## src/rtl/pdm_word_decimator.sv

```systemverilog
// pdm_word_decimator
// Drives the PDM deserializer through enable/done handshakes, captures each
// finished word, sums the ones-counts of WORDS_PER_SAMPLE words into one
// zero-centred signed PCM sample and presents it on a valid/ready port.
// The sample path is: capture edge -> accumulate/complete edge -> output load
// edge, so a sample appears two edges after its last word is seen.

module pdm_word_decimator #(
    parameter int WORD_LENGTH      = 16,
    parameter int WORDS_PER_SAMPLE = 4,
    parameter int SAMPLE_WIDTH     = 12
) (
    input  logic                    clock_i,
    input  logic                    reset_i,
    input  logic                    enable_i,
    output logic                    des_enable_o,
    input  logic                    des_done_i,
    input  logic [WORD_LENGTH-1:0]  des_data_i,
    output logic [SAMPLE_WIDTH-1:0] sample_o,
    output logic                    sample_valid_o,
    input  logic                    sample_ready_i,
    output logic                    overrun_o
);

    localparam int TOTAL_BITS = WORD_LENGTH * WORDS_PER_SAMPLE;
    localparam int POP_W      = $clog2(WORD_LENGTH + 1);
    localparam int ACC_W      = $clog2(TOTAL_BITS + 1);
    localparam int CNT_W      = (WORDS_PER_SAMPLE > 1) ? $clog2(WORDS_PER_SAMPLE) : 1;

    localparam logic [CNT_W-1:0]        LAST_WORD = CNT_W'(WORDS_PER_SAMPLE - 1);
    localparam logic [SAMPLE_WIDTH-1:0] OFFSET    = SAMPLE_WIDTH'(TOTAL_BITS);

    typedef enum logic [1:0] {
        IDLE    = 2'd0,
        RUN     = 2'd1,
        CAPTURE = 2'd2
    } state_e;

    state_e                  state_q, state_d;
    logic                    des_enable_q, des_enable_d;
    logic                    capture_word;

    logic [WORD_LENGTH-1:0]  word_q, word_d;
    logic                    pending_q, pending_d;
    logic [ACC_W-1:0]        acc_q, acc_d;
    logic [CNT_W-1:0]        count_q, count_d;
    logic                    complete_q, complete_d;
    logic [SAMPLE_WIDTH-1:0] new_sample_q, new_sample_d;

    logic [SAMPLE_WIDTH-1:0] sample_q, sample_d;
    logic                    valid_q, valid_d;
    logic                    overrun_q, overrun_d;

    logic [POP_W-1:0]        word_pop;
    logic [ACC_W-1:0]        sum_w;
    logic [SAMPLE_WIDTH-1:0] sample_calc;

    function automatic logic [POP_W-1:0] popcount(input logic [WORD_LENGTH-1:0] w);
        logic [POP_W-1:0] n;
        n = '0;
        for (int i = 0; i < WORD_LENGTH; i++) begin
            n = n + POP_W'(w[i]);
        end
        return n;
    endfunction

    // Ones-count of the captured word, running sum, and the centred sample
    // 2*sum - TOTAL_BITS computed modulo 2^SAMPLE_WIDTH (exact in two's complement).
    assign word_pop    = popcount(word_q);
    assign sum_w       = acc_q + ACC_W'(word_pop);
    assign sample_calc = SAMPLE_WIDTH'({sum_w, 1'b0}) - OFFSET;

    // FSM state register; des_enable_o is registered alongside the state.
    always_ff @(posedge clock_i or posedge reset_i) begin
        if (reset_i) begin
            state_q      <= IDLE;
            des_enable_q <= 1'b0;
        end else begin
            // NOTE: clocked state uses non-blocking assignments so every
            // register samples pre-edge values regardless of statement order.
            state_q      <= state_d;
            des_enable_q <= des_enable_d;
        end
    end

    // FSM next state: enable low forces IDLE; CAPTURE always lasts one cycle.
    always_comb begin
        // NOTE: every combinational output gets a default first so no path
        // leaves it unassigned and no latch is inferred.
        state_d = state_q;
        if (!enable_i) begin
            state_d = IDLE;
        end else begin
            case (state_q)
                IDLE:    state_d = RUN;
                RUN:     if (des_done_i) state_d = CAPTURE;
                CAPTURE: state_d = RUN;
                default: state_d = IDLE;
            endcase
        end
    end

    // FSM outputs: deserializer enabled exactly while heading into RUN.
    always_comb begin
        des_enable_d = (state_d == RUN);
        capture_word = (state_q == RUN) && (state_d == CAPTURE);
    end

    // Word capture, accumulation and sample completion.
    always_comb begin
        word_d       = word_q;
        pending_d    = 1'b0;
        acc_d        = acc_q;
        count_d      = count_q;
        complete_d   = 1'b0;
        new_sample_d = new_sample_q;
        if (!enable_i) begin
            // Partial sample and any latched word are abandoned.
            acc_d   = '0;
            count_d = '0;
        end else if (pending_q) begin
            if (count_q == LAST_WORD) begin
                complete_d   = 1'b1;
                new_sample_d = sample_calc;
                acc_d        = '0;
                count_d      = '0;
            end else begin
                acc_d   = sum_w;
                count_d = count_q + CNT_W'(1);
            end
        end
        if (capture_word) begin
            word_d    = des_data_i;
            pending_d = 1'b1;
        end
    end

    // Output register: load on empty or same-edge handoff, else drop and flag.
    always_comb begin
        sample_d  = sample_q;
        valid_d   = valid_q;
        overrun_d = overrun_q;
        if (complete_q) begin
            if (!valid_q || sample_ready_i) begin
                sample_d = new_sample_q;
                valid_d  = 1'b1;
            end else begin
                overrun_d = 1'b1;
            end
        end else if (valid_q && sample_ready_i) begin
            valid_d = 1'b0;
        end
        if (!enable_i) begin
            overrun_d = 1'b0;
        end
    end

    // Datapath and output registers.
    always_ff @(posedge clock_i or posedge reset_i) begin
        if (reset_i) begin
            word_q       <= '0;
            pending_q    <= 1'b0;
            acc_q        <= '0;
            count_q      <= '0;
            complete_q   <= 1'b0;
            new_sample_q <= '0;
            sample_q     <= '0;
            valid_q      <= 1'b0;
            overrun_q    <= 1'b0;
        end else begin
            word_q       <= word_d;
            pending_q    <= pending_d;
            acc_q        <= acc_d;
            count_q      <= count_d;
            complete_q   <= complete_d;
            new_sample_q <= new_sample_d;
            sample_q     <= sample_d;
            valid_q      <= valid_d;
            overrun_q    <= overrun_d;
        end
    end

    assign des_enable_o   = des_enable_q;
    assign sample_o       = sample_q;
    assign sample_valid_o = valid_q;
    assign overrun_o      = overrun_q;

endmodule

```

## config.mk

```make
export PLATFORM = asap7
export DESIGN_NAME = pdm_word_decimator
export DESIGN_NICKNAME = d
export VERILOG_FILES = /design/src/rtl/pdm_word_decimator.sv
export SDC_FILE = /design/constraint.sdc
export NUM_CORES = 1
export LEC_CHECK = 0
export ABC_AREA = 1
export BUFFER_PORTS_ARGS = -buffer_cell BUFx3_ASAP7_75t_R
export CAP_MARGIN = 10
export CORE_MARGIN = 1
export CORE_UTILIZATION = 35
export CORNER = WC
export DETAILED_ROUTE_END_ITERATION = 8
export PLACE_DENSITY = 0.55
export SLEW_MARGIN = 20
export SYNTH_ARGS = -nofsm -noshare
export SYNTH_HDL_FRONTEND = slang
export SYNTH_SLANG_ARGS = --single-unit
```

## constraint.sdc

```tcl
# times in ps, capacitances in fF
create_clock -name clock_i -period 1241 [get_ports clock_i]
set_input_delay 124.1 -clock clock_i [delete_from_list [all_inputs] [get_ports clock_i]]
set_output_delay 124.1 -clock clock_i [all_outputs]
set_load 1 [all_outputs]
```

## asap7_excerpts/config.mk

```make
# From asap7/config.mk (excerpt)
# The design's config.mk overrides what is set with ?=.
export DONT_USE_CELLS          = *x1p*_ASAP7* *xp*_ASAP7*
export DONT_USE_CELLS          += SDF* ICG*
export IO_PLACER_H             ?= M4
export IO_PLACER_V             ?= M5
export MIN_ROUTING_LAYER       ?= M2
export MIN_CLK_ROUTING_LAYER   ?= M4
export MAX_ROUTING_LAYER       ?= M7
```

## asap7_excerpts/tech.lef

```lef
# From asap7/lef/asap7_tech_1x_201209.lef (excerpt)
LAYER M2
  TYPE ROUTING ;
  DIRECTION HORIZONTAL ;
  WIDTH 0.018 ;
  PITCH 0.045 0.036 ;
END M2
LAYER M3
  TYPE ROUTING ;
  DIRECTION VERTICAL ;
  PITCH 0.036 ;
  WIDTH 0.018 ;
END M3
LAYER M4
  TYPE ROUTING ;
  DIRECTION HORIZONTAL ;
  PITCH 0.048 ;
  WIDTH 0.024 ;
END M4
LAYER M5
  TYPE ROUTING ;
  DIRECTION VERTICAL ;
  PITCH 0.048 ;
  WIDTH 0.024 ;
END M5
LAYER M6
  TYPE ROUTING ;
  DIRECTION HORIZONTAL ;
  PITCH 0.064 ;
  WIDTH 0.032 ;
END M6
LAYER M7
  TYPE ROUTING ;
  DIRECTION VERTICAL ;
  PITCH 0.064 ;
  WIDTH 0.032 ;
  TYPE ROUTING ;
  DIRECTION VERTICAL ;
END M7
# From asap7/lef/asap7sc7p5t_28_R_1x_220121a.lef (excerpt)
SITE asap7sc7p5t
  CLASS CORE ;
  SIZE 0.054 BY 0.270 ;
END asap7sc7p5t
```

## asap7_excerpts/setRC.tcl

```tcl
# From asap7/setRC.tcl (excerpt)
# Resistance in kohm and capacitance in fF, per um of wire. Final timing uses extracted values instead.
set_layer_rc -layer M2 -resistance 4.62311E-02 -capacitance 1.84542E-01
set_layer_rc -layer M3 -resistance 3.63251E-02 -capacitance 1.53955E-01
set_layer_rc -layer M4 -resistance 2.03083E-02 -capacitance 1.89434E-01
set_layer_rc -layer M5 -resistance 1.93005E-02 -capacitance 1.71593E-01
set_layer_rc -layer M6 -resistance 1.18619E-02 -capacitance 1.76146E-01
set_layer_rc -layer M7 -resistance 1.25311E-02 -capacitance 1.47030E-01
set_wire_rc -signal -resistance 3.23151E-02 -capacitance 1.73323E-01
set_wire_rc -clock -resistance 5.13971E-02 -capacitance 1.44549E-01
```

## asap7_excerpts/cells.lib

```liberty
/* Excerpt of the cell library that the flow read, with its values unchanged. It holds, for a
   selection of cell families, the type with the most instances after synthesis (run 1). Some cells
   of the worst setup path after layout (run 1) are included. Some of that path's arcs have their
   delay table, with only the index points near the path's slews and loads. Where several tables fit
   an arc's edges, the slowest sets its delay; tables that set no delay on this path are left out.
   Units and nominal conditions, the same in each file, are given once. Everything else is left out.
   */
/* asap7/lib/NLDM/asap7sc7p5t_AO_RVT_SS_nldm_211120.lib.gz */
library (asap7sc7p5t_AO_RVT_SS_nldm_211120) {
  delay_model : table_lookup;
  capacitive_load_unit (1,ff);
  leakage_power_unit : "1pW";
  time_unit : "1ps";
  voltage_unit : "1V";
  nom_temperature : 100;
  nom_voltage : 0.63;
  operating_conditions (PVT_0P63V_100C) {
    process : 1;
    temperature : 100;
    voltage : 0.63;
  }
  lu_table_template (delay_template_7x7_x1) {
    variable_1 : input_net_transition;
    variable_2 : total_output_net_capacitance;
  }
  cell (AO21x1_ASAP7_75t_R) {
    area : 0.08748;
    leakage_power () {
      value : 1595.57;
    }
    pin (Y) {
      direction : output;
      function : "(A1 * A2) + (B)";
      timing () {
        related_pin : "B";
        timing_sense : positive_unate;
        timing_type : combinational;
        when : "(!A1 * A2)";
        cell_fall (delay_template_7x7_x1) {
          index_1 ("20, 40");
          index_2 ("0.72, 1.44");
          values ( \
            "34.9007, 39.5338", \
            "39.6074, 44.2429" \
          );
        }
      }
    }
    pin (A1) {
      direction : input;
      capacitance : 0.514506;
      rise_capacitance : 0.514506;
      fall_capacitance : 0.50706;
    }
    pin (A2) {
      direction : input;
      capacitance : 0.528252;
      rise_capacitance : 0.528014;
      fall_capacitance : 0.528252;
    }
    pin (B) {
      direction : input;
      capacitance : 0.529141;
      rise_capacitance : 0.525341;
      fall_capacitance : 0.529141;
    }
  }
}
/* asap7/lib/NLDM/asap7sc7p5t_INVBUF_RVT_SS_nldm_220122.lib.gz */
library (asap7sc7p5t_INVBUF_RVT_SS_nldm_211120) {
  lu_table_template (delay_template_7x7_x1) {
    variable_1 : input_net_transition;
    variable_2 : total_output_net_capacitance;
  }
  cell (BUFx2_ASAP7_75t_R) {
    area : 0.0729;
    leakage_power () {
      value : 1885.9;
    }
    pin (Y) {
      direction : output;
      function : "A";
    }
    pin (A) {
      direction : input;
      capacitance : 0.5065;
      rise_capacitance : 0.5065;
      fall_capacitance : 0.506375;
    }
  }
  cell (INVx1_ASAP7_75t_R) {
    area : 0.04374;
    leakage_power () {
      value : 707.158;
    }
    pin (Y) {
      direction : output;
      function : "!A";
      timing () {
        related_pin : "A";
        timing_sense : negative_unate;
        timing_type : combinational;
        cell_rise (delay_template_7x7_x1) {
          index_1 ("40, 80");
          index_2 ("0.72, 1.44");
          values ( \
            "20.1677, 26.8262", \
            "26.7299, 36.0015" \
          );
        }
      }
    }
    pin (A) {
      direction : input;
      capacitance : 0.578766;
      rise_capacitance : 0.578766;
      fall_capacitance : 0.578112;
    }
  }
}
/* asap7/lib/NLDM/asap7sc7p5t_SEQ_RVT_SS_nldm_220123.lib */
library (asap7sc7p5t_SEQ_RVT_SS_nldm_220123) {
  cell (DFFASRHQNx1_ASAP7_75t_R) {
    area : 0.37908;
    leakage_power () {
      value : 4004.39;
    }
    pin (QN) {
      direction : output;
      function : "IQN";
    }
    pin (CLK) {
      direction : input;
      capacitance : 0.433982;
      rise_capacitance : 0.433982;
      fall_capacitance : 0.433396;
    }
    pin (D) {
      direction : input;
      capacitance : 0.527811;
      rise_capacitance : 0.527811;
      fall_capacitance : 0.521693;
    }
    pin (RESETN) {
      direction : input;
      capacitance : 0.704025;
      rise_capacitance : 0.704025;
      fall_capacitance : 0.701066;
    }
    pin (SETN) {
      direction : input;
      capacitance : 1.02641;
      rise_capacitance : 1.02641;
      fall_capacitance : 1.0259;
    }
    ff (IQN,IQNN) {
      clear : "!SETN";
      clocked_on : "CLK";
      next_state : "!D";
      preset : "!RESETN";
    }
  }
}
/* asap7/lib/NLDM/asap7sc7p5t_SIMPLE_RVT_SS_nldm_211120.lib.gz */
library (asap7sc7p5t_SIMPLE_RVT_SS_nldm_211120) {
  lu_table_template (delay_template_7x7_x1) {
    variable_1 : input_net_transition;
    variable_2 : total_output_net_capacitance;
  }
  cell (FAx1_ASAP7_75t_R) {
    area : 0.20412;
    pin (CON) {
      direction : output;
      function : "(!A * !B) + (!A * !CI) + (!B * !CI)";
      timing () {
        related_pin : "B";
        timing_sense : negative_unate;
        timing_type : combinational;
        when : "(!A * CI)";
        cell_rise (delay_template_7x7_x1) {
          index_1 ("20, 40, 80");
          index_2 ("0.72, 1.44, 2.88, 5.76, 11.52");
          values ( \
            "35.271, 44.8425, 63.7825, 100.404, 173.559", \
            "41.2688, 50.8346, 69.5097, 106.348, 179.568", \
            "52.4796, 63.4268, 82.0602, 118.709, 191.967" \
          );
        }
      }
    }
    pin (SN) {
      direction : output;
      function : "(A * B * !CI) + (A * !B * CI) + (!A * B * CI) + (!A * !B * !CI)";
    }
    pin (A) {
      direction : input;
      capacitance : 1.68142;
      rise_capacitance : 1.68142;
      fall_capacitance : 1.67812;
    }
    pin (B) {
      direction : input;
      capacitance : 1.83977;
      rise_capacitance : 1.83875;
      fall_capacitance : 1.83977;
    }
    pin (CI) {
      direction : input;
      capacitance : 1.3961;
      rise_capacitance : 1.3915;
      fall_capacitance : 1.3961;
    }
  }
  cell (NAND2x2_ASAP7_75t_R) {
    area : 0.1458;
    pin (Y) {
      direction : output;
      function : "(!A) + (!B)";
      timing () {
        related_pin : "B";
        timing_sense : negative_unate;
        timing_type : combinational;
        cell_rise (delay_template_7x7_x1) {
          index_1 ("10, 20, 40, 80");
          index_2 ("1.44, 2.88");
          values ( \
            "14.2328, 19.1879", \
            "17.7064, 22.496", \
            "23.2688, 29.5775", \
            "31.0298, 39.5017" \
          );
        }
      }
    }
    pin (A) {
      direction : input;
      capacitance : 1.79122;
      rise_capacitance : 1.79122;
      fall_capacitance : 1.73033;
    }
    pin (B) {
      direction : input;
      capacitance : 1.91095;
      rise_capacitance : 1.91095;
      fall_capacitance : 1.90864;
    }
  }
  cell (NOR2x1_ASAP7_75t_R) {
    area : 0.08748;
    leakage_power () {
      value : 1352.53;
    }
    pin (Y) {
      direction : output;
      function : "(!A * !B)";
    }
    pin (A) {
      direction : input;
      capacitance : 0.940205;
      rise_capacitance : 0.913092;
      fall_capacitance : 0.940205;
    }
    pin (B) {
      direction : input;
      capacitance : 0.955654;
      rise_capacitance : 0.955654;
      fall_capacitance : 0.953931;
    }
  }
}
```

-- Word level (Yosys, flattened, before mapping)
Cells that the tools add are included.
- register bits after elaboration: 56
- input port bits: 21
- output and inout port bits: 15
- logic and storage cells: 68
- $add $sub $neg: 18
- eq/ne operators: 9
- mux-type cells: 19
- reduce and logical (&&, ||, !) cells: 11
- operator list (cell ; number):
    $add 5x1->5 ; 11
    $mux 7 ; 3
    $mux 1 ; 10
    $mux 2 ; 5
    $sub 8x7->9 const B ; 1
    $add 7x5->7 ; 1
    $eq 2x2->1 const B ; 3
    $ne 2x1->1 const B ; 3
    $reduce_and 2->1 ; 3
    $add 4x1->5 ; 1
    $add 3x1->4 ; 1
    $eq 2x1->1 const B ; 2
    $pmux 2 s2 ; 1
    $add 2x1->3 ; 1
    $reduce_and 3->1 ; 1
    $add 1x1->2 ; 1
    $add 2x1->2 const B ; 1
    $logic_and 1x1->1 ; 2
    $logic_not 2->1 ; 1
    $ne 2x2->1 const B ; 1
    $reduce_bool 2->1 ; 1
    $reduce_or 2->1 ; 1
    $logic_not 1->1 ; 1
    $logic_or 1x1->1 ; 1

-- Logic depth before layout (Yosys ltp)
Gate-level depths: netlist (run 1).
- word-level depth: 19
- depth in mapped cells: 19
- mapped depth without buffers: 19

-- Worst setup path after synthesis (run 1)
No wires, ideal clock.
- path type: register to register
- from: reg word_q[1]
- to: reg new_sample_q[7]
- setup time: 35.6 ps
- arrival time: 872.8 ps
- required time: 1205.4 ps
- setup slack: 332.5 ps
- stages on the path, launching flop included: 20
- buffers on the path: 0
- period minus slack after synthesis: 908.5 ps
- cells stage by stage: DFFASRHQNx1 INVx1 FAx1 FAx1 INVx1 FAx1 INVx1 FAx1 INVx1 FAx1 INVx1 AO21x1 AO21x1 NOR2x1 NAND2x2 AOI21x1 INVx1 AOI21x1 NAND2x2 NAND2x2
- word-level cells in the longest chain between the ends: 17
- RTL lines (item ; RTL line ; text):
    start: declaration ; 43 ; logic [WORD_LENGTH-1:0] word_q, word_d;
    start signal: assignment ; 171 ; word_q <= word_d;
    $add 1x1->2 ; 62 ; n = n + POP_W'(w[i]);
    $add 2x1->3 ; 62 ;
    $add 3x1->4 ; 62 ;
    $add 4x1->5 ; 62 ;
    $add 5x1->5 (11 in a row) ; 62 ;
    $add 7x5->7 ; 70 ; assign sum_w = acc_q + ACC_W'(word_pop);
    $sub 8x7->9 ; 71 ; assign sample_calc = SAMPLE_WIDTH'({sum_w, 1'b0}) - OFFSET;
    end signal: assignment ; 176 ; new_sample_q <= new_sample_d;
    end: declaration ; 48 ; logic [SAMPLE_WIDTH-1:0] new_sample_q, new_sample_d;
No other way between the ends.
A chain may end at the register's enable or synchronous reset.

-- Worst setup path in the final report (run 1)
Same ends and word-level chain as after synthesis.

-- The excerpt's cells in the synthesized netlist (run 1)
- cells by type (cell type ; number ; area of all instances (um^2)):
    INVx1 ; 49 ; 2.143
    DFFASRHQNx1 ; 46 ; 17.438
    NOR2x1 ; 35 ; 3.062
    AO21x1 ; 34 ; 2.974
    BUFx2 ; 15 ; 1.094
    FAx1 ; 12 ; 2.449
    NAND2x2 ; 5 ; 0.729
    other types (23) ; 59 ; 7.130
    all cells ; 255 ; 37.019

-- Cell delays on the worst setup path of the routed design (run 1)
Loads are pin plus wire capacitance. Wire resistance can move a delay away from a plain table lookup.
- path type: register to register
- launch clock arrival: 82.1 ps
- arc by arc (cell type ; pins ; transitions ; input wire delay (ps) ; input slew (ps) ; load capacitance (fF) ; arc delay (ps) ; arrival at the output (ps)):
    DFFASRHQNx1 ; CLK->QN ; rise->rise ; 0.0 ; 60.5 ; 1.67 ; 103.8 ; 185.8
    INVx1 ; A->Y ; rise->fall ; 0.1 ; 45.1 ; 1.95 ; 27.7 ; 213.7
    FAx1 ; B->CON ; fall->rise ; 0.1 ; 30.6 ; 4.20 ; 83.5 ; 297.3
    FAx1 ; CON->SN ; rise->fall ; 0.0 ; 148.9 ; 1.87 ; 57.6 ; 354.9
    FAx1 ; B->SN ; fall->rise ; 0.1 ; 94.1 ; 0.73 ; 75.7 ; 430.7
    INVx1 ; A->Y ; rise->fall ; 0.1 ; 64.7 ; 1.87 ; 32.0 ; 462.8
    FAx1 ; B->CON ; fall->rise ; 0.1 ; 35.0 ; 1.87 ; 54.9 ; 517.8
    FAx1 ; CON->SN ; rise->fall ; 0.0 ; 87.3 ; 0.68 ; 32.4 ; 550.2
    INVx1 ; A->Y ; fall->rise ; 0.1 ; 43.1 ; 1.43 ; 27.4 ; 577.7
    FAx1 ; CI->CON ; rise->fall ; 0.1 ; 31.9 ; 2.34 ; 43.3 ; 621.1
    FAx1 ; CON->SN ; fall->rise ; 0.0 ; 68.9 ; 0.68 ; 33.3 ; 654.4
    INVx1 ; A->Y ; rise->fall ; 0.0 ; 61.4 ; 1.49 ; 28.5 ; 682.9
    FAx1 ; CI->CON ; fall->rise ; 0.1 ; 30.0 ; 0.66 ; 34.3 ; 717.3
    INVx1 ; A->Y ; rise->fall ; 0.0 ; 61.9 ; 2.08 ; 32.8 ; 750.1
    AO21x1 ; B->Y ; fall->fall ; 0.1 ; 36.2 ; 0.57 ; 37.7 ; 788.0
    AO21x1 ; A2->Y ; fall->fall ; 0.0 ; 18.0 ; 1.96 ; 39.5 ; 827.5
    NOR2x1 ; A->Y ; fall->rise ; 0.1 ; 28.3 ; 2.85 ; 34.3 ; 861.9
    NAND2x2 ; B->Y ; rise->fall ; 0.2 ; 49.8 ; 2.28 ; 22.2 ; 884.3
    AOI21x1 ; A2->Y ; fall->rise ; 0.2 ; 24.6 ; 2.56 ; 31.7 ; 916.2
    INVx1 ; A->Y ; rise->fall ; 0.2 ; 59.6 ; 2.00 ; 31.6 ; 948.0
    AOI21x1 ; A2->Y ; fall->rise ; 0.1 ; 34.8 ; 1.84 ; 29.5 ; 977.7
    NAND2x2 ; A->Y ; rise->fall ; 0.1 ; 43.8 ; 3.92 ; 25.4 ; 1003.2
    NAND2x2 ; B->Y ; fall->rise ; 0.3 ; 27.6 ; 0.61 ; 16.7 ; 1020.2
- arrival time: 1020.3 ps
- required time: 1298.7 ps
- setup slack: 278.4 ps

==> key figures, run 1 <==
Floorplanning
  • Core ar.: 102 µm²
  • Die area: 151 µm²
  • Top-Level Pins: 36
  • Die width: roughly 12 µm
  • Placement row count: 37
  • Die H: 12.3 µm
  • Initial Util: 0.363

Detailed routing
  • M3 WL: between 200 and 300 µm
  • M4 wire len: 46 µm
  • Antenna-violating nets left: 0
  • Initial DRC Count: 53
  • DR pass1 iterations: 2
  • Vias per cell: 5.37
  • Vias: 2160
  • Final wirelength: about 570 µm
  • DRC: 0
  • Routed len/inst: roughly 1.4 µm
  • WL M2: 238 µm

Final layout
  • Synth-to-Final Area Change: 18.6%
  • Fin util: 0.431
  • Storage element area: around 17 µm²
  • Diode count: 0
  • Fill cells: approximately 550
  • Design Area, Final: 43.9 µm²
  • Fin nets: 360
  • Area of the multi-input gates: 16.0 µm²
  • Share of post-route cells with drive strength above 1: 0.213

Global routing
  • First-pass GRT wire length: ~1000 µm
  • Gr ovfl total: 0
  • Total GRT Usage: 0.0514
  • Via count of the first global-routing pass: 2224
  • Pin count of the biggest net entering global routing: 35

Flow run
  • Max-Cap Viols: 0

Timing
  • Worst slew margin: 0.282
  • Final Hold Violating Endpoints: 0
  • Worst slew pin tran: between 200 and 250 ps
  • RSZ-0062 raised after global routing: false
  • Final period util: 0.776
  • Hold Slack: 42.2 ps
  • Slew Limit Fails: 0
  • # setup viols final: 0
  • Worst Clk Skew: 8.51 ps
  • Post-route setup TNS: 0 ps
  • Min Tclk post-route: 963 ps
  • Fmax: 1040 MHz

Logic synthesis
  • Cell taking the most area after synthesis: DFFASRHQNx1
  • Top cell type's share of synthesized area: 0.471
  • Synth warnings: 1
  • Cell area after synthesis: roughly 37 µm²
  • Post-synth ARST share: 1.00
  • Synth Flop Type: DFFASRHQNx1
  • Top post-synthesis cells by area: DFFASRHQNx1, NOR2x1, AO21x1, FAx1, INVx1
  • Seq/Total Area, Yosys: 0.471
  • Synth cell types: 30
  • Synthesized flop and latch total: 46
  • Post-Syn Area per Cell: 0.145 µm²
  • Mapped Cells: roughly 260
  • Top-count cell post-synth: INVx1
  • Top cells by count, synth: INVx1, DFFASRHQNx1, NOR2x1

Worst setup path
  • Bufs and invs on worst path: 6
  • Crit path max fanout: 3
  • Crit path max-delay family: adder cells
  • Crit path DAT: 1020 ps
  • CP Cell Sequence: INVx1 -> FAx1 -> FAx1 -> INVx1 -> FAx1 -> INVx1 -> FAx1 -> INVx1 -> FAx1 -> INVx1 -> AO21x1 -> AO21x1 -> NOR2x1 -> NAND2x2 -> AOI21x1 -> INVx1 -> AOI21x1 -> NAND2x2 -> NAND2x2
  • WS Path Type: flip-flop to flip-flop
  • Top cell by count, worst path: INVx1
  • CP endpoint kind: flip-flop
  • Required time worst endpoint: 1299 ps
  • Worst path max stage delay: 141 ps
  • CP max-delay cell: FAx1
  • CP Launch Type: flip-flop

CTS
  • CTS root buf: BUFx2
  • CTS buffer count: 5
  • Clock Latency Late Sink: 83 ps
  • Clock transition at path regs: 61 ps
  • Sink Count: 46
  • Clock buffer depth: 2
  • CTS tree: built
  • H-tree levels: 2
  • Post-CTS resize count: 0
  • Hold Buf Count CTS: 0
  • Postcts setup bufs: 0

Pwr
  • PwrDens: 4080 nW/µm²
  • Clock share of power: 0.107
  • Psw: 76.1 µW
  • P_int: roughly 100 µW
  • Final total power: 179 µW
  • Switching Fraction: 0.425
  • Combinational power share: 0.636
  • Worst VDD drop: 1810 µV
  • Seq pwr share: 0.257
  • Leak: 403 nW

Place
  • Placed Instance Area: 43.1 µm²
  • Port Buffers: 34
  • Hpwl dp: 455 µm
  • GP Congestion: 0.534

Worst hold path
  • HP Class: primary input to asynchronous set/reset pin

Status
  • Status: finished clean
==> per-stage QoR <==
step | instances | setup WS [ps]
finish | 402 | 278
global route | 402 | 214
CTS | 402 | 271
detailed placement | 394 | 283
global placement | 394 | 297
floorplan | 300 | 333
==> power by group through the flow <==
stage               sequential [mW]  clock [mW]  combinational [mW]
floorplan                    0.0464           0               0.104
global placement             0.0472           0               0.114
detailed placement           0.0472           0               0.115
CTS                          0.0463      0.0196               0.115
global route                 0.0468      0.0206               0.122
finish                       0.0461      0.0191               0.114
==> per-layer routing <==
| metal | up-vias | global-route usage | part of all wire |
|---|---|---|---|
| M1 | 851 | - | - |
| M2 | 1208 | 0.119 | 0.42 |
| M3 | 81 | 0.0988 | 0.47 |
| M4 | 20 | 0.0189 | 0.080 |
| M5 | 0 | 0.0165 | 0.035 |
| M6 | 0 | 0 | 0 |
| M7 | - | 0 | 0 |
==> sequential cells by signal (all words and copies together), names as in the netlist <==
name / cells
acc_q: 7
des_enable_o: 1
pending_q: 1
sample_o: 8
sample_valid_o: 1
complete_q: 1
overrun_o: 1
word_q: 16
count_q: 2
new_sample_q: 8
==> logic make-up after synthesis <==
kind of cell / Yosys count / share of synthesized area
adders and majority gates: 14 / 0.0733
and+or+nand+nor: 61 / 0.165
AOI/OAI and AO/OA: 57 / 0.158
xor gates and xnor gates: 8 / 0.0347
buffers and inverters: 67 / 0.0953
DFF: 46 / 0.471
other: 2 / 0.00236
==> placed cells by master (no fill, tap or decap), drive strengths merged, types with 3 or more instances in the layout <==
| master | netlist | routed |
|---|---|---|
| NAND2 | 12 | 12 |
| XNOR2 | 3 | 3 |
| NOR2 | 36 | 36 |
| TIEHI | 1 | 46 |
| AO32 | 4 | 4 |
| OAI21 | 7 | 7 |
| BUF | 16 | 44 |
| AND2 | 4 | 4 |
| AO21 | 34 | 34 |
| INV | 51 | 51 |
| FA | 12 | 12 |
| XOR2 | 5 | 5 |
| DFFASRHQN | 46 | 46 |
| NAND3 | 5 | 5 |
| AOI21 | 4 | 4 |
| OA21 | 3 | 3 |
==> final timing paths <==
path,from,cells after the start,to,slack [ps]
max in group asynchronous,reset_i,3,word_q[6]$_DFFE_PP0P_,1024
hold reg to reg,new_sample_q[6]$_DFFE_PP0P_,1,new_sample_q[6]$_DFFE_PP0P_,84
setup reg to reg,word_q[1]$_DFFE_PP0P_,19,new_sample_q[7]$_DFFE_PP0P_,278
min in group clock_i,des_data_i[14],2,word_q[14]$_DFFE_PP0P_,58
hold / removal,reset_i,2,sample_valid_o$_DFFE_PP0P_,42
setup / recovery,word_q[1]$_DFFE_PP0P_,19,new_sample_q[7]$_DFFE_PP0P_,278
==> cell type report <==
cell class | instances | share of cell area
inverters | 51 | 0.0538
clock buffers | 8 | 0.0186
well taps | 74 | 0.0491
tie cells | 47 | 0.0468
flip-flops and latches | 46 | 0.397
repair buffers | 36 | 0.0710
multi-input cells | 140 | 0.364
Note: power is estimated with default switching activity, not from simulation.
==> inputs of run 2 (changes only) <==
--- a/config.mk
+++ b/config.mk
@@ -5,14 +5,14 @@
 export SDC_FILE = /design/constraint.sdc
 export NUM_CORES = 1
 export LEC_CHECK = 0
-export ABC_AREA = 1
+export ABC_AREA = 0
 export BUFFER_PORTS_ARGS = -buffer_cell BUFx3_ASAP7_75t_R
 export CAP_MARGIN = 10
 export CORE_MARGIN = 1
 export CORE_UTILIZATION = 35
 export CORNER = WC
 export DETAILED_ROUTE_END_ITERATION = 8
-export PLACE_DENSITY = 0.55
+export PLACE_DENSITY = 0.56
 export SLEW_MARGIN = 20
 export SYNTH_ARGS = -nofsm -noshare
 export SYNTH_HDL_FRONTEND = slang
==> constraint.sdc (replaced) <==
# times in ps, capacitances in fF
create_clock -name clock_i -period 837 [get_ports clock_i]
set_input_delay 83.7 -clock clock_i [delete_from_list [all_inputs] [get_ports clock_i]]
set_output_delay 83.7 -clock clock_i [all_outputs]
set_load 1 [all_outputs]
==> key figures, run 2 <==
Timing
  • Min Tclk post-route: 912 ps
  • PnR worst setup slack: -74.5 ps
  • RSZ-0062 raised after global routing: true
  • Worst slew margin: 0.322
  • Final period util: 1.09
  • Final Hold Violating Endpoints: 0
  • Worst Clk Skew: 9.47 ps
  • Slew Limit Fails: 0
  • Fmax: 1100 MHz
  • Hold Slack: 1.68 ps
  • Worst slew pin tran: 217 ps
  • # setup viols final: 11

Worst setup path
  • Worst R2R End: new_sample_q[10]$_DFFE_PP0P_
  • Crit path DAT: 972 ps
  • Top cell by count, worst path: FAx1
  • Bufs and invs on worst path: 5
  • Levels on crit path: 16
  • R2R cell count: 16
  • Critical Path Sink: new_sample_q[10]$_DFFE_PP0P_
  • CP max-delay cell: DFFASRHQNx1
  • CP Cell Sequence: INVx2 -> FAx1 -> FAx1 -> INVx1 -> FAx1 -> INVx1 -> FAx1 -> INVx1 -> FAx1 -> INVx2 -> MAJx2 -> MAJx2 -> OA211x2 -> OR2x6 -> AOI211x1 -> OA31x2
  • Required time worst endpoint: 898 ps
  • Crit path max fanout: 6
  • Worst reg-to-reg setup slack: -75 ps
  • Reg2reg start: word_q[11]$_DFFE_PP0P_
  • Crit path launch: word_q[11]$_DFFE_PP0P_
  • CP Launch Type: flip-flop
  • Crit path max-delay family: adder cells
  • WS Path Type: flip-flop to flip-flop
  • CP endpoint kind: flip-flop
  • Worst path max stage delay: 104 ps

Pwr
  • Psw: around 120 µW
  • Seq pwr share: 0.183
  • P_int: 182 µW
  • PwrDens: 6610 nW/µm²
  • Leak: 444 nW
  • Clock share of power: 0.093
  • Switching Fraction: 0.403
  • Worst VDD drop: 2760 µV
  • Combinational power share: 0.723

Logic synthesis
  • Post-Syn Area per Cell: about 0.15 µm²
  • Synth Flop Type: DFFASRHQNx1
  • Cell taking the most area after synthesis: DFFASRHQNx1
  • Cell area after synthesis: 37.4 µm²
  • Post-synth ARST share: 1.00
  • Synth warnings: 1
  • Top-count cell post-synth: DFFASRHQNx1
  • Top post-synthesis cells by area: DFFASRHQNx1, OA21x2, NAND2x1, FAx1, INVx1
  • Synth cell types: 31
  • Top cell type's share of synthesized area: 0.466
  • Seq/Total Area, Yosys: 0.466
  • Top cells by count, synth: DFFASRHQNx1, INVx1, OA21x2
  • Synthesized flop and latch total: 46
  • Mapped Cells: 254

Place
  • GP Congestion: 0.539
  • Port Buffers: 34
  • Hpwl dp: around 430 µm
  • Placed Instance Area: 44.3 µm²

Detailed routing
  • DR pass1 iterations: 4
  • Vias: 2297
  • Final wirelength: 579 µm
  • Routed len/inst: 1.36 µm
  • DRC: 0
  • Initial DRC Count: 77
  • WL M2: 225 µm
  • Antenna-violating nets left: 0
  • M3 WL: 290 µm
  • M4 wire len: 42 µm
  • Vias per cell: 5.40

Floorplanning
  • Top-Level Pins: 36
  • Initial Util: 0.365
  • Placement row count: 37
  • Die area: 152 µm²
  • Core ar.: ~100 µm²
  • Die width: 12.3 µm
  • Die H: 12.3 µm

CTS
  • Clock Latency Late Sink: 85 ps
  • CTS root buf: BUFx2
  • Clock transition at path regs: 64 ps
  • Sink Count: 46
  • CTS buffer count: 5
  • CTS tree: built
  • H-tree levels: 2
  • Clock buffer depth: 2

Final layout
  • Diode count: 0
  • Fin nets: ~380
  • Design Area, Final: 46.3 µm²
  • Fill cells: 569
  • Fin util: 0.451
  • Largest register FFs: 16
  • Area of the multi-input gates: around 17 µm²
  • Share of post-route cells with drive strength above 1: 0.410
  • Reg with most FFs: word_q
  • Storage element area: 17.4 µm²
  • Synth-to-Final Area Change: 23.8%
  • Commonest non-fill, non-tap cells in the layout: DFFASRHQNx1, TIEHIx1, INVx1, BUFx3, OA21x2

Worst hold path
  • HP Class: primary input to asynchronous set/reset pin

Global routing
  • GR Util M3: 0.103
  • Via count of the first global-routing pass: around 2.3k
  • First-pass GRT wire length: slightly above 1000 µm
  • M4 Use GR: 0.0182
  • Pin count of the biggest net entering global routing: 33
  • M2 Use GR: 0.106
  • Gr ovfl total: 0
  • Grt peak-use layer: M2
  • Total GRT Usage: 0.0500

Flow run
  • Max-Cap Viols: 0

Status
  • Status: complete, but fails checks
  • Failing checks: setup timing
[run 2: cell count changes in the layout (fill, tap and decap cells not counted), sizes merged, moves of 6 or more]
cell   change
AO21      -26
BUF       +25
INV        -8
NAND2     +18
NOR2      -35
OA21      +29
OR2        +9
OR3        +6
XNOR2      +7
[run 2: cells by family (layout without fill, tap and decap cells)]
logic type      Yosys count  in the layout  synth area share
other cells               2             47           0.00234
buf+inv                  60            112            0.0881
flops                    46             46             0.466
compound gates           58             58             0.169
xor+xnor                 12             12            0.0523
simple gates             60             60             0.142
fa+ha+maj                16             16            0.0796
[run 2: worst min-delay path by stage]
stage	from	end	slack (ps)	cells past startpoint
after detailed placement	complete_q$_DFF_PP0_	sample_valid_o$_DFFE_PP0P_	85	1
after floorplan	sample_ready_i	sample_valid_o$_DFFE_PP0P_	76	1
after CTS	reset_i	new_sample_q[1]$_DFFE_PP0P_	3	2
after global routing	reset_i	word_q[4]$_DFFE_PP0P_	0.4	2
final	reset_i	word_q[2]$_DFFE_PP0P_	2	2
after global placement	complete_q$_DFF_PP0_	sample_valid_o$_DFFE_PP0P_	84	1
[run 2: timing repair]
item | 4_1_cts | 5_1_grt
cloned | 0 | 0
hold endpoints to repair | 1 | 0
endpoints found under the setup margin | 10 | 13
gates resized for setup | 3 | 1
setup buffers | 5 | 6
pin swaps | 3 | 13
hold buffers | 1 | 0
[run 2: power groups by stage]
| stage | Sequential (mW) | Clock, mW | Combinational (mW) |
|---|---|---|---|
| finish | 0.0560 | 0.0286 | 0.221 |
| global route | 0.0567 | 0.0307 | 0.232 |
| CTS | 0.0562 | 0.0296 | 0.207 |
| detailed placement | 0.0574 | 0 | 0.197 |
| global placement | 0.0573 | 0 | 0.196 |
| floorplan | 0.0565 | 0 | 0.168 |
[run 2: per-stage QoR]
step           TNS, ps  power (mW)  cells  setup slack (ps)
3_5_place_dp      -497       0.255    405             -81.8
2_1_floorplan     -217       0.225    299             -53.5
3_3_place_gp      -378       0.253    405             -66.6
5_1_grt          -1013       0.320    425              -113
4_1_cts           -624       0.293    419             -80.8
6_report          -620       0.306    425             -74.5
[run 2: final cells by class]
cell class                      count  area share
Clock buffer                        8      0.0176
Inverter                           43      0.0428
Multi-Input combinational cell    146       0.361
Sequential cell                    46       0.377
Tap cell                           74      0.0466
Tie cell                           47      0.0444
Timing Repair Buffer               61       0.111
[run 2: layer usage]
layer / vias to the layer above / part of all wire
M3: 82 / 0.50
M7: - / 0
M1: 911 / -
M4: 20 / 0.073
M6: 0 / 0
M2: 1284 / 0.39
M5: 0 / 0.035
==> inputs of run 3 (changes only) <==
--- a/config.mk
+++ b/config.mk
@@ -9,10 +9,10 @@
 export BUFFER_PORTS_ARGS = -buffer_cell BUFx3_ASAP7_75t_R
 export CAP_MARGIN = 10
 export CORE_MARGIN = 1
-export CORE_UTILIZATION = 35
+export CORE_UTILIZATION = 53
 export CORNER = WC
 export DETAILED_ROUTE_END_ITERATION = 8
-export PLACE_DENSITY = 0.56
+export PLACE_DENSITY = 0.78
 export SLEW_MARGIN = 20
 export SYNTH_ARGS = -nofsm -noshare
 export SYNTH_HDL_FRONTEND = slang
==> key figures, run 3 (synthesis gave the netlist of run 2 again) <==
Global routing
  • Via count of the first global-routing pass: 2228
  • Gr ovfl total: 0
  • Pin count of the biggest net entering global routing: 39
  • Total GRT Usage: 0.0662
  • First-pass GRT wire length: 951 µm

Worst hold path
  • HP Class: primary input to flip-flop

Worst setup path
  • Top cell by count, worst path: FAx1
  • Crit path DAT: roughly 970 ps
  • Crit path max fanout: 6
  • WS Path Type: flip-flop to flip-flop
  • CP Cell Sequence: FAx1 -> INVx1 -> FAx1 -> INVx1 -> FAx1 -> INVx1 -> FAx1 -> INVx1 -> FAx1 -> INVx2 -> MAJx2 -> MAJx2 -> OA211x2 -> OR2x6 -> AOI211x1 -> OA31x2
  • Required time worst endpoint: 892 ps
  • Bufs and invs on worst path: 5
  • CP endpoint kind: flip-flop
  • CP max-delay cell: DFFASRHQNx1
  • CP Launch Type: flip-flop
  • Crit path max-delay family: adder cells
  • Worst path max stage delay: ~120 ps

CTS
  • H-tree levels: 2
  • CTS root buf: BUFx2
  • Sink Count: 46
  • Clock Latency Late Sink: 82 ps
  • CTS buffer count: 5
  • Clock transition at path regs: 62 ps
  • CTS tree: built
  • Clock buffer depth: 2

Detailed routing
  • DRC: 0
  • Vias per cell: 5.74
  • Routed len/inst: 1.34 µm
  • Final wirelength: ~550 µm
  • Initial DRC Count: 43
  • DR pass1 iterations: 3
  • Antenna-violating nets left: 0
  • Vias: around 2.3k

Final layout
  • Diode count: 0
  • Fin nets: approximately 380
  • Largest register FFs: 16
  • Commonest non-fill, non-tap cells in the layout: DFFASRHQNx1, TIEHIx1, INVx1, BUFx3, OA21x2
  • Share of post-route cells with drive strength above 1: 0.399
  • Reg with most FFs: word_q
  • Synth-to-Final Area Change: 21.7%
  • Fin cells: 406

Timing
  • PnR worst setup slack: -80.3 ps
  • Worst Clk Skew: 9.27 ps
  • Final period util: 1.10
  • Fmax: 1090 MHz
  • Slew Limit Fails: 0
  • # setup viols final: 11
  • Worst slew pin tran: approximately 210 ps
  • Min Tclk post-route: 917 ps
  • Worst slew margin: 0.346
  • RSZ-0062 raised after global routing: true
  • Final Hold Violating Endpoints: 0

Pwr
  • Leak: 439 nW
  • Worst VDD drop: 3570 µV
  • PwrDens: between 6000 and 7000 nW/µm²
  • Final total power: 294 µW

Floorplanning
  • Initial Util: 0.551
  • Die area: 108 µm²
  • Placement row count: 30
  • Die H: 10.4 µm
  • Top-Level Pins: 36
  • Core ar.: 67.8 µm²
  • Die width: 10.4 µm

Place
  • GP Congestion: between 0.5 and 0.6
  • Pre-CTS WS: -87.7 ps
  • Hpwl dp: 427 µm
  • Inst Count DP: 392
  • Port Buffers: 34

Status
  • Failing checks: setup timing
  • Status: complete, but fails checks

Flow run
  • Max-Cap Viols: 0
==> run 3: cell types whose count changed in the layout (fill, tap and decap cells not counted) <==
| cell | previous run | this run |
|---|---|---|
| INVx2 | 7 | 6 |
| BUFx2 | 29 | 23 |
| BUFx3 | 36 | 37 |
| INVx1 | 36 | 37 |
==> run 3: cell type report <==
type | count | area [µm²]
Inverter | 43 | 1.97
Multi-Input combinational cell | 146 | 16.7
Clock buffer | 8 | 0.816
Fill cell | 360 | 22.3
Timing Repair Buffer | 56 | 4.77
Sequential cell | 46 | 17.4
Tap cell | 60 | 1.75
Tie cell | 47 | 2.06
==> run 3: what timing repair did <==
| item | CTS | global route |
|---|---|---|
| hold buffers | 1 | 1 |
| setup buffers | 1 | 3 |
| resized for setup | 2 | 2 |
| pin swaps | 5 | 11 |
| setup endpoints to repair | 11 | 13 |
| hold endpoints to repair | 8 | 1 |
==> run 3: path summary, 6_finish.rpt <==
path	slack, ps	from	depth (start not counted)	to
min in group asynchronous	22	reset_i	3	sample_o[1]$_DFFE_PP0P_
worst min register to register	83	overrun_o$_DFFE_PP0P_	1	overrun_o$_DFFE_PP0P_
worst max register to register	-80	word_q[7]$_DFFE_PP0P_	16	new_sample_q[10]$_DFFE_PP0P_
max in group asynchronous	670	reset_i	4	acc_q[0]$_DFFE_PP0P_
worst min-delay path	21	des_data_i[7]	2	word_q[7]$_DFFE_PP0P_
worst max-delay path	-80	word_q[7]$_DFFE_PP0P_	16	new_sample_q[10]$_DFFE_PP0P_
==> run 3: layer usage <==
metal,vias to the layer above,wire [µm],GRT usage
M1,903,-,-
M2,1295,202,0.141
M3,113,279,0.134
M4,20,45,0.0229
M5,0,18,0.0261
M6,0,0,0
M7,-,0,0
==> run 3: where the power goes <==
| part | total [mW] | leakage (nW) | internal (mW) | switching, mW |
|---|---|---|---|---|
| clock | 0.0280 | 13.2 | 0.0128 | 0.0152 |
| sequential | 0.0560 | 107 | 0.0489 | 0.00704 |
| combinational | 0.210 | 319 | 0.112 | 0.0980 |
| total | 0.294 | 439 | 0.173 | 0.120 |
==> run 3: metrics by stage <==
step | hold WS (ps) | util | instance area (µm²) | setup TNS [ps]
5_1_grt | 13.4 | 0.671 | 45.5 | -1101
3_5_place_dp | 86.7 | 0.649 | 44.0 | -617
6_report | 20.7 | 0.671 | 45.5 | -624
2_1_floorplan | 76.2 | - | 39.4 | -217
3_3_place_gp | 84.9 | 0.649 | 44.0 | -373
4_1_cts | 1.81 | 0.665 | 45.1 | -781
